[src/rtl/seq_bit_serializer.sv]
// Parallel-in, serial-out front end for the sequence detector: a one-word hold
// buffer feeds a shift register so consecutive words stream with no idle bit.
module seq_bit_serializer #(
    parameter int WIDTH     = 8,
    parameter bit MSB_FIRST = 1'b1,
    parameter bit IDLE_BIT  = 1'b0
) (
    input  logic             clk,
    input  logic             reset,
    input  logic [WIDTH-1:0] in_data,
    input  logic             in_valid,
    output logic             in_ready,
    output logic             x,
    output logic             x_valid,
    output logic             word_done,
    output logic             busy
);

    localparam int CW = $clog2(WIDTH);
    localparam logic [CW-1:0] LAST_CNT = CW'(WIDTH - 1);
    localparam logic [CW-1:0] PRELAST_CNT = CW'(WIDTH - 2);

    localparam logic [0:0] IDLE_ST  = 1'b0;
    localparam logic [0:0] SHIFT_ST = 1'b1;

    logic [WIDTH-1:0] hold;
    logic             hold_full;
    logic [WIDTH-1:0] shift;
    logic [CW-1:0]    count;
    logic [0:0]       state;

    logic accept;
    logic last;
    logic load;

    function automatic logic first_bit(input logic [WIDTH-1:0] w);
        return MSB_FIRST ? w[WIDTH-1] : w[0];
    endfunction

    assign in_ready = ~hold_full & ~reset;
    assign accept   = in_valid & in_ready;
    assign last     = (state == SHIFT_ST) && (count == LAST_CNT);
    // A held word moves into the shifter either from idle or on the last-bit edge,
    // which is what keeps back-to-back words gapless.
    assign load     = hold_full && ((state == IDLE_ST) || last);
    assign busy     = (state == SHIFT_ST) | hold_full;

    // Accept only happens with the hold empty and load only with it full, so the
    // two branches can never both apply in one cycle.
    always_ff @(posedge clk or posedge reset) begin
        if (reset) begin
            hold      <= '0;
            hold_full <= 1'b0;
        end else if (accept) begin
            hold      <= in_data;
            hold_full <= 1'b1;
        end else if (load) begin
            hold_full <= 1'b0;
        end
    end

    // x always shows the bit the counter points at; the next bit is taken from
    // the shift register position that becomes the output end after this shift.
    always_ff @(posedge clk or posedge reset) begin
        if (reset) begin
            state     <= IDLE_ST;
            shift     <= '0;
            count     <= '0;
            x         <= IDLE_BIT;
            x_valid   <= 1'b0;
            word_done <= 1'b0;
        end else if (load) begin
            state     <= SHIFT_ST;
            shift     <= hold;
            count     <= '0;
            x         <= first_bit(hold);
            x_valid   <= 1'b1;
            word_done <= 1'b0;
        end else if (last) begin
            state     <= IDLE_ST;
            count     <= '0;
            x         <= IDLE_BIT;
            x_valid   <= 1'b0;
            word_done <= 1'b0;
        end else if (state == SHIFT_ST) begin
            shift     <= MSB_FIRST ? (shift << 1) : (shift >> 1);
            count     <= count + 1'b1;
            x         <= MSB_FIRST ? shift[WIDTH-2] : shift[1];
            x_valid   <= 1'b1;
            word_done <= (count == PRELAST_CNT);
        end
    end

endmodule
[config.mk]
export PLATFORM = asap7
export DESIGN_NAME = seq_bit_serializer
export DESIGN_NICKNAME = d
export VERILOG_FILES = /design/src/rtl/seq_bit_serializer.sv
export SDC_FILE = /design/constraint.sdc
export NUM_CORES = 1
export LEC_CHECK = 0
export BUFFER_PORTS_ARGS = -buffer_cell BUFx2_ASAP7_75t_R
export CAP_MARGIN = 10
export CELL_PAD_IN_SITES_DETAIL_PLACEMENT = 1
export CELL_PAD_IN_SITES_GLOBAL_PLACEMENT = 1
export CORE_UTILIZATION = 50
export CORNER = BC
export DETAILED_ROUTE_END_ITERATION = 8
export GPL_TIMING_DRIVEN = 0
export HOLD_SLACK_MARGIN = 2.0
export PLACE_DENSITY = 0.91
export SYNTH_ARGS = -nofsm -noshare
export SYNTH_HDL_FRONTEND = slang
export SYNTH_SLANG_ARGS = --single-unit
[constraint.sdc]
# times in ps, capacitances in fF
create_clock -name clk -period 220 [get_ports clk]
set_input_delay 22 -clock clk [delete_from_list [all_inputs] [get_ports clk]]
set_output_delay 22 -clock clk [all_outputs]
set_load 3 [all_outputs]
==> results of run 1 <==
[layout make-up]
class | instances | share of cell area (%)
Sequential cell | 23 | 44.13
Multi-Input combinational cell | 57 | 31.96
Tap cell | 40 | 5.904
Timing Repair Buffer | 14 | 5.166
Tie cell | 23 | 5.092
Inverter | 16 | 3.616
Buffer | 6 | 2.657
Clock buffer | 4 | 1.476
[tightest hold or removal path: cells and delay by family]
family                 cells  cell delay, ps
AO/OA/AOI/OAI              1               6
buffers and inverters      2              15
AND/OR/NAND/NOR            1              21
[worst paths after layout]
kind	cells after the start	startpoint	to	slack (ps)
max reg2reg	4	count[1]	shift[0]	56
max	4	reset	in_ready	36
min in group asynchronous	2	reset	shift[2]	29
min reg2reg	1	shift[5]	shift[6]	38
min	4	in_data[1]	hold[1]	13
max in group asynchronous	2	reset	count[0]	163
[metrics by stage]
| stage | hold slack [ps] | cells | cell area, um^2 | utilization [%] | total power [mW] |
|---|---|---|---|---|---|
| floorplan | 35.88 | 125 | 17.28 | - | 0.6463 |
| global placement | 36.41 | 179 | 19.46 | 63.57 | 0.6929 |
| detailed placement | 37.22 | 179 | 19.46 | 63.57 | 0.7066 |
| CTS | 13.75 | 183 | 19.76 | 64.52 | 0.7730 |
| global route | 12.55 | 183 | 19.76 | 64.52 | 0.7984 |
| finish | 13.36 | 183 | 19.76 | 64.52 | 0.7709 |
[routing by layer]
metal,vias up,wire length (um),GRT usage (%)
M4,11,24,2.453
M6,0,0,0
M2,615,103,13.74
M1,410,-,-
M3,58,162,14.54
M5,0,8,2.074
M7,-,0,0
[power by group through the flow]
| stage | clock network (mW) | registers [mW] | logic (mW) |
|---|---|---|---|
| after floorplan | 0 | 0.341 | 0.306 |
| after global placement | 0 | 0.348 | 0.345 |
| after detailed placement | 0 | 0.351 | 0.355 |
| after CTS | 0.0711 | 0.346 | 0.356 |
| after global routing | 0.0761 | 0.351 | 0.371 |
| final | 0.0713 | 0.345 | 0.354 |
[flip-flops by register name (all words and copies together), names as in the netlist]
name,flops
state,1
hold_full,1
count,3
shift,7
x_valid,1
x,1
word_done,1
hold,8
[layout by cell type (no fill, tap or decap), types with 2 or more instances in the layout]
cell,instances
OR3x1,2
TIEHIx1,23
AND2x2,8
AOI21x1,9
AO221x1,6
DFFASRHQNx1,23
NAND2x1,2
AO21x2,2
AO32x1,2
AND4x1,8
INVx1,15
OAI21x1,8
NOR2x1,3
BUFx2,22
[cells by family after synthesis]
family	after synthesis
AOI/OAI and AO/OA	30
DFF	23
xor gates and xnor gates	1
and+or+nand+nor	26
other	1
buffers and inverters	22
==> results.json, run 1 <==
{
  "status": "complete, no violations",
  "crit_family": "buffers and inverters",
  "ctsHoldBuffers": 0,
  "synth.distinct_cells": 24,
  "io_buffers": 14,
  "period_share_pct": 83.46,
  "setup_ws_ps": 36.38,
  "grt_pass1_wl_um": 505,
  "yosys-top-cells-count": "DFFASRHQNx1 (23), INVx1 (15), AOI21x1 (9)",
  "cp.arrival_ps": 162,
  "totalWireLength_um": 297,
  "criticalPathCategory": "input pin to output pin",
  "finalSetupTns_ps": 0,
  "async_flop_share_pct": 100.0,
  "yosysMostFrequentCell": "DFFASRHQNx1",
  "first_global_vias": 1110,
  "synthXorXnorAreaFrac_pct": 0.9830,
  "netSwitchingFraction_pct": 39.73,
  "drc": 0,
  "dr.pass1.iters": 4,
  "cts_buffers": 3,
  "leakagePower_nw": 8.509,
  "syn_area_um2": 16.32,
  "ir_worst_vdd_v": 0.01852,
  "crit_chain": "BUFx2 -> INVx1 -> AND2x2 -> BUFx2",
  "tightest_slew_ps": 178.0,
  "synth_seq_area_share_pct": 53.44,
  "hpwl_um": 225.7,
  "multiInputGateArea_um2": 6.313,
  "path_buf_inv": 3,
  "synth_top_area_share_pct": 53.44,
  "grt_usage_pct": 6.726,
  "synth_seq_cells": 23,
  "finalNetCount": 155,
  "synth_area_leaders": "DFFASRHQNx1 (53%), AOI21x1 (6.4%), OAI21x1 (5.7%), AO221x1 (5.4%), AND4x1 (5.0%)",
  "start_util_pct": 53.29,
  "dieArea_um2": 59.47,
  "io_pins": 16,
  "p_comb_share_pct": 46.0,
  "cp_common_cell": "BUFx2",
  "pwr-share-clk_pct": 9.2,
  "route.vias.total": 1094,
  "relSlewSlack_pct": 44.38,
  "cp_max_fo": 32,
  "ff_latch_area_um2": 8.719,
  "root_buffer": "BUFx2",
  "antennaDiodeCount": 0,
  "area_delta_synth_final_pct": 21.09,
  "synth_top_cell_by_area": "DFFASRHQNx1",
  "critPathLaunchType": "input pin",
  "dieHeight_um": 7.712,
  "fin_crit_ps": 183.6,
  "avgSynthCellArea_um2": 0.1584,
  "placement_rows": 20,
  "cp_slowest_cell": "INVx1",
  "power.switching_mw": 0.3063,
  "synthesis.yosys.warnings": 1,
  "place_congestion": 0.4662,
  "hp-class": "input pin to flop",
  "end_kind": "output pin",
  "wl_per_cell_um": 1.623,
  "synth_compound_area_share_pct": 22.70,
  "max_freq_mhz": 5446,
  "cts-htree-levels": 1,
  "yosys_most_used_dff": "DFFASRHQNx1",
  "final-setup-viol-count": 0,
  "clk_transition_reported_paths_ps": 28,
  "synth_comb_area_leader": "compound AO/OA/AOI/OAI gates",
  "drv_cap": 0,
  "drt_iter0_drc": 39,
  "cts_setup_buffers": 0,
  "pre_cts_ws_ps": 37.11,
  "fin_skew_ps": 3.092,
  "post_cts_resized": 0,
  "drt-vias-per-instance": 5.978,
  "cts_sinks": 23,
  "cts_tree": "built",
  "fill_cells": 230,
  "finalMaxSlewViolations": 0,
  "die_w_um": 7.712,
  "syn-instance-count": 103,
  "power.internal_mw": 0.4646,
  "yosys.area_share.simple_pct": 15.01,
  "core_um2": 30.62,
  "grt_setup_unrepaired": "false",
  "grt.overflow.total": 0,
  "drive_above_1_share_pct": 27.97,
  "hold_violations": 0,
  "required_ps": 198,
  "yosys.area_share.adder_pct": 0,
  "cts_buffer_depth": 2,
  "grt_start_max_net_pins": 33,
  "seq_power_share_pct": 44.8,
  "ant_nets": 0,
  "power.density_mw_per_mm2": 39020,
  "max_stage_delay_ps": 75,
  "clkLatencyLatePin_ps": 35
}
Power figures use the tool's default switching activity.
==> inputs of run 2 (changes only) <==
--- a/config.mk
+++ b/config.mk
@@ -9,12 +9,12 @@
 export CAP_MARGIN = 10
 export CELL_PAD_IN_SITES_DETAIL_PLACEMENT = 1
 export CELL_PAD_IN_SITES_GLOBAL_PLACEMENT = 1
-export CORE_UTILIZATION = 50
+export CORE_UTILIZATION = 46
 export CORNER = BC
 export DETAILED_ROUTE_END_ITERATION = 8
 export GPL_TIMING_DRIVEN = 0
 export HOLD_SLACK_MARGIN = 2.0
-export PLACE_DENSITY = 0.91
+export PLACE_DENSITY = 0.85
 export SYNTH_ARGS = -nofsm -noshare
 export SYNTH_HDL_FRONTEND = slang
 export SYNTH_SLANG_ARGS = --single-unit
==> constraint.sdc (replaced) <==
# times in ps, capacitances in fF
create_clock -name clk -period 170 [get_ports clk]
set_input_delay 17 -clock clk [delete_from_list [all_inputs] [get_ports clk]]
set_output_delay 17 -clock clk [all_outputs]
set_load 3 [all_outputs]
==> run 2 against run 1 <==
  * Sequential share of layout area down 1.5 points
  * Via count increased by 0.18%
  * Routed wire length is 2.7% higher
  * Count of clock-buffer cells in the layout did not move
  * Utilization fell by 3.3 points
  * Register-to-register slack lost 50 ps
  * Largest power group unchanged
==> results.json, run 2 (synthesis gave the netlist of run 1 again) <==
{
  "grt_usage_pct": 6.568,
  "root_buffer": "BUFx2",
  "hp-class": "input pin to flop",
  "dr.pass1.iters": 4,
  "largest_register_ff_count": 8,
  "drv_cap": 0,
  "io_pins": 16,
  "ant_nets": 0,
  "placement_rows": 21,
  "max_freq_mhz": 6077,
  "dpl_cell_area_um2": 19.52,
  "final_cell_mix": "DFFASRHQNx1 (23), TIEHIx1 (23), BUFx2 (22)",
  "place_congestion": 0.4936,
  "cp-endpoint": "shift[0]",
  "clkLatencyLatePin_ps": 36,
  "dpl.cell_count": 181,
  "drt-vias-per-instance": 5.708,
  "grt.overflow.total": 0,
  "startpoint": "count[0]",
  "core_um2": 33.37,
  "wl_per_cell_um": 1.589,
  "first_global_vias": 1086,
  "leakagePower_nw": 9.028,
  "r2r-start": "count[0]",
  "grt_pass1_wl_um": 495,
  "start_util_pct": 48.89,
  "final_cell_area_um2": 20.44,
  "hpwl_um": 216.6,
  "relSlewSlack_pct": 70.72,
  "top_regs": "hold (8), shift (7), count (3)",
  "criticalPathCategory": "flop to flop",
  "fin_crit_ps": 164.6,
  "finalMaxSlewViolations": 0,
  "cp_max_fo": 10,
  "antennaDiodeCount": 0,
  "cts_buffers": 3,
  "tightest_slew_ps": 93.70,
  "final-setup-viol-count": 0,
  "cts-htree-levels": 1,
  "power.density_mw_per_mm2": 50960,
  "top_register": "hold",
  "drive_above_1_share_pct": 32.00,
  "cp.arrival_ps": 191,
  "pre_cts_ws_ps": -5.233,
  "cts_tree": "built",
  "drt_iter0_drc": 36,
  "cts_buffer_depth": 2,
  "fin_skew_ps": 2.840,
  "hold_violations": 0,
  "r2r_setup_slack_ps": 5,
  "end_kind": "flop",
  "clk_transition_reported_paths_ps": 28,
  "utilization_pct": 61.25,
  "ir_worst_vdd_v": 0.02787,
  "r2r_end": "shift[0]",
  "grt_start_max_net_pins": 33,
  "drc": 0,
  "setup_ws_ps": 5.449,
  "io_buffers": 14,
  "grt_setup_unrepaired": "false",
  "dieHeight_um": 7.955,
  "area_delta_synth_final_pct": 25.29,
  "totalWireLength_um": 305,
  "dieArea_um2": 63.28,
  "reg2reg_depth": 4,
  "critPathLaunchType": "flop",
  "stdcell_count": 192,
  "route.vias.total": 1096,
  "finalNetCount": 162,
  "required_ps": 196,
  "fill_cells": 266,
  "status": "complete, no violations",
  "die_w_um": 7.955,
  "cts_sinks": 23,
  "period_share_pct": 96.79
}
## run 2: cell types whose count changed in the layout (fill, tap and decap cells not counted), sizes merged
cell / delta
BUF: +7
## run 2: stage by stage
| stage | hold slack, ps | power, mW | TNS [ps] |
|---|---|---|---|
| 2_1_floorplan | 35.88 | 0.8363 | 0 |
| 3_3_place_gp | 36.66 | 0.9005 | -3.109 |
| 3_5_place_dp | 37.35 | 0.9135 | -5.233 |
| 4_1_cts | 7.254 | 1.010 | 0 |
| 5_1_grt | 6.029 | 1.078 | 0 |
| 6_report | 7.748 | 1.042 | 0 |
## run 2: layer usage
layer / up-vias / global-route usage, % / wire length (um)
M4: 8 / 2.527 / 26
M3: 45 / 13.08 / 160
M2: 619 / 13.71 / 109
M6: 0 / 0 / 0
M7: - / 0 / 0
M1: 424 / - / -
M5: 0 / 3.045 / 9
## run 2: timing repair
action / in CTS / in global routing
setup buffers: 1 / 5
hold buffers: 1 / 0
setup endpoints to repair: 1 / 3
endpoints found under the hold margin: 23 / 0
gates resized for setup: 1 / 1
## run 2: worst min path at each step
stage / slack (ps) / cells past startpoint / start / end
6_report: 8 / 4 / in_data[6] / hold[6]
5_1_grt: 6 / 4 / in_data[2] / hold[2]
4_1_cts: 7 / 4 / in_data[6] / hold[6]
3_5_place_dp: 37 / 1 / shift[4] / shift[5]
3_3_place_gp: 37 / 1 / shift[3] / shift[4]
2_1_floorplan: 36 / 1 / shift[2] / shift[3]
## run 2: critical path: stages (launching register included)
cell	delay, ps
DFFASRHQNx1	60
OR3x1	28
BUFx6f	17
NAND2x2	22
OA211x2	25
## run 2: area by class of cell
| class | instances | area [um^2] | area share, % |
|---|---|---|---|
| multi-input combinational | 57 | 6.313 | 30.88 |
| inverter | 16 | 0.7290 | 3.566 |
| clock buffer | 4 | 0.2916 | 1.427 |
| sequential | 23 | 8.719 | 42.65 |
| tap | 42 | 1.225 | 5.991 |
| buffer | 6 | 0.5395 | 2.639 |
| timing repair buffer | 21 | 1.618 | 7.917 |
| tie | 23 | 1.006 | 4.922 |
## run 2: power by group
group          leakage [nW]  internal [mW]  total [mW]  switching, mW
Clock                 0.174         0.0316      0.0928         0.0612
Sequential             2.70          0.350       0.440         0.0899
Combinational          6.15          0.254       0.508          0.255
==> inputs of run 3 (changes only) <==
--- a/config.mk
+++ b/config.mk
@@ -5,13 +5,14 @@
 export SDC_FILE = /design/constraint.sdc
 export NUM_CORES = 1
 export LEC_CHECK = 0
-export BUFFER_PORTS_ARGS = -buffer_cell BUFx2_ASAP7_75t_R
 export CAP_MARGIN = 10
 export CELL_PAD_IN_SITES_DETAIL_PLACEMENT = 1
 export CELL_PAD_IN_SITES_GLOBAL_PLACEMENT = 1
-export CORE_UTILIZATION = 46
+export CORE_ASPECT_RATIO = 0.5
+export CORE_UTILIZATION = 50
 export CORNER = BC
 export DETAILED_ROUTE_END_ITERATION = 8
+export DONT_BUFFER_PORTS = 1
 export GPL_TIMING_DRIVEN = 0
 export HOLD_SLACK_MARGIN = 2.0
 export PLACE_DENSITY = 0.85
==> run 3 against run 2 <==
  * Clock power is 38% higher
  * First-iteration DRC count down 61%
  * Utilization increased by 3.1 points
  * Non-clock buffer count is 8 lower
  * Via count down 1.2%
  * Register-to-register slack about the same
  * Setup slack improved by 0.11 ps
  * Combinational power fell by 7.1%
  * Final cell count is 11% lower
  * Fmax is essentially flat
  * Highest routed layer unchanged
==> results.json, run 3 (synthesis gave the netlist of run 1 again) <==
{
  "io_buffers": 0,
  "drv_cap": 0,
  "wl_per_cell_um": 1.765,
  "tightest_slew_ps": 178.0,
  "ant_nets": 0,
  "relSlewSlack_pct": 44.38,
  "cts_buffer_depth": 2,
  "power.density_mw_per_mm2": 53310,
  "antennaDiodeCount": 0,
  "fin_crit_ps": 164.4,
  "cp_slowest_cell": "DFFASRHQNx1",
  "r2r_setup_slack_ps": 6,
  "start_util_pct": 53.64,
  "hold_violations": 0,
  "max_freq_mhz": 6081,
  "dr.pass1.iters": 3,
  "critPathLaunchType": "flop",
  "cts_tree": "built",
  "grt_start_max_net_pins": 33,
  "status": "complete, no violations",
  "cts_buffers": 3,
  "drive_above_1_share_pct": 27.46,
  "drc": 0,
  "path_buf_inv": 1,
  "criticalPathCategory": "flop to flop",
  "dieHeight_um": 6.039,
  "ir_worst_vdd_v": 0.009275,
  "hpwl_um": 202.4,
  "cts-htree-levels": 1,
  "end_kind": "flop",
  "top_regs": "hold (8), shift (7), count (3)",
  "cp.arrival_ps": 191,
  "finalMaxSlewViolations": 0,
  "top_register": "hold",
  "period_share_pct": 96.73,
  "required_ps": 197,
  "final_cell_mix": "DFFASRHQNx1 (23), TIEHIx1 (23), INVx1 (15), BUFx2 (15), AOI21x1 (9)",
  "io_pins": 16,
  "cts_sinks": 23,
  "finalNetCount": 154,
  "area_delta_synth_final_pct": 19.93,
  "drt_iter0_drc": 14,
  "largest_register_ff_count": 8,
  "timing.hold.ws_ps": 7.559,
  "total_power_mw": 1.043,
  "die_w_um": 10.08,
  "grt.overflow.total": 0,
  "grt_setup_unrepaired": "false",
  "grt_pass1_wl_um": 517,
  "route.vias.total": 1083,
  "finalSetupTns_ps": 0,
  "grt_usage_pct": 6.853,
  "placement_rows": 14,
  "dieArea_um2": 60.86,
  "crit_chain": "OR3x1 -> BUFx6f -> NAND2x2 -> OA211x2",
  "root_buffer": "BUFx2",
  "place_congestion": 0.4918,
  "final-setup-viol-count": 0,
  "totalWireLength_um": 300,
  "crit_family": "flip-flops",
  "fin_skew_ps": 3.760,
  "drt-vias-per-instance": 6.371,
  "leakagePower_nw": 8.669,
  "core_um2": 30.41,
  "first_global_vias": 1077,
  "clkLatencyLatePin_ps": 37,
  "max_stage_delay_ps": 61,
  "clk_transition_reported_paths_ps": 30,
  "hp-class": "input pin to flop",
  "cp_max_fo": 10
}
run 3: cell types whose count changed in the layout (fill, tap and decap cells not counted), sizes merged:
cell	previous run	this run
BUF	31	23
run 3: through the flow:
step | cells | instance area, um^2 | util (%) | worst slack [ps]
floorplan | 125 | 17.28 | - | 17.59
global placement | 153 | 18.09 | 59.49 | 9.156
detailed placement | 153 | 18.09 | 59.49 | 8.389
CTS | 165 | 19.13 | 62.90 | 2.611
global route | 170 | 19.57 | 64.33 | 0.7513
finish | 170 | 19.57 | 64.33 | 5.558
run 3: per-layer routing:
metal | track usage, % | wire length [um] | up-vias
M1 | - | - | 408
M2 | 14.90 | 107 | 604
M3 | 13.91 | 149 | 62
M4 | 2.701 | 33 | 9
M5 | 1.945 | 9 | 0
M6 | 0 | 0 | 0
M7 | 0 | 0 | -
run 3: final timing paths:
path                       depth (start not counted)        to       start
min in group asynchronous                          1  shift[6]       reset
max in group asynchronous                          1  count[2]       reset
min                                                4   hold[7]  in_data[7]
max                                                4  shift[0]    count[1]
max reg2reg                                        4  shift[0]    count[1]
min reg2reg                                        1  shift[6]    shift[5]
run 3: cell type report:
class / instances / area, um^2
clock buffer: 4 / 0.4520
multi-input combinational: 57 / 6.313
buffer: 6 / 0.5395
sequential: 23 / 8.719
inverter: 16 / 0.7144
tie: 23 / 1.006
fill: 230 / 10.85
tap: 28 / 0.8165
timing repair buffer: 13 / 1.006
run 3: power by group:
group	internal, mW	leakage (nW)	switching [mW]
Combinational	0.228	5.61	0.244
Clock	0.0640	0.359	0.0643
Sequential	0.351	2.70	0.0920
run 3: what timing repair did:
item / CTS / global route
endpoints found under the hold margin: 8 / 2
resized for setup: 0 / 1
setup endpoints to repair: 0 / 2
hold buffers: 8 / 1
setup buffers: 0 / 4
run 3: worst reg2reg max path: cells and delay by family, from the launching register on:
family,cells,stage delay (ps)
flops,1,61
simple gates,2,50
compound gates,1,25
buf+inv,1,18
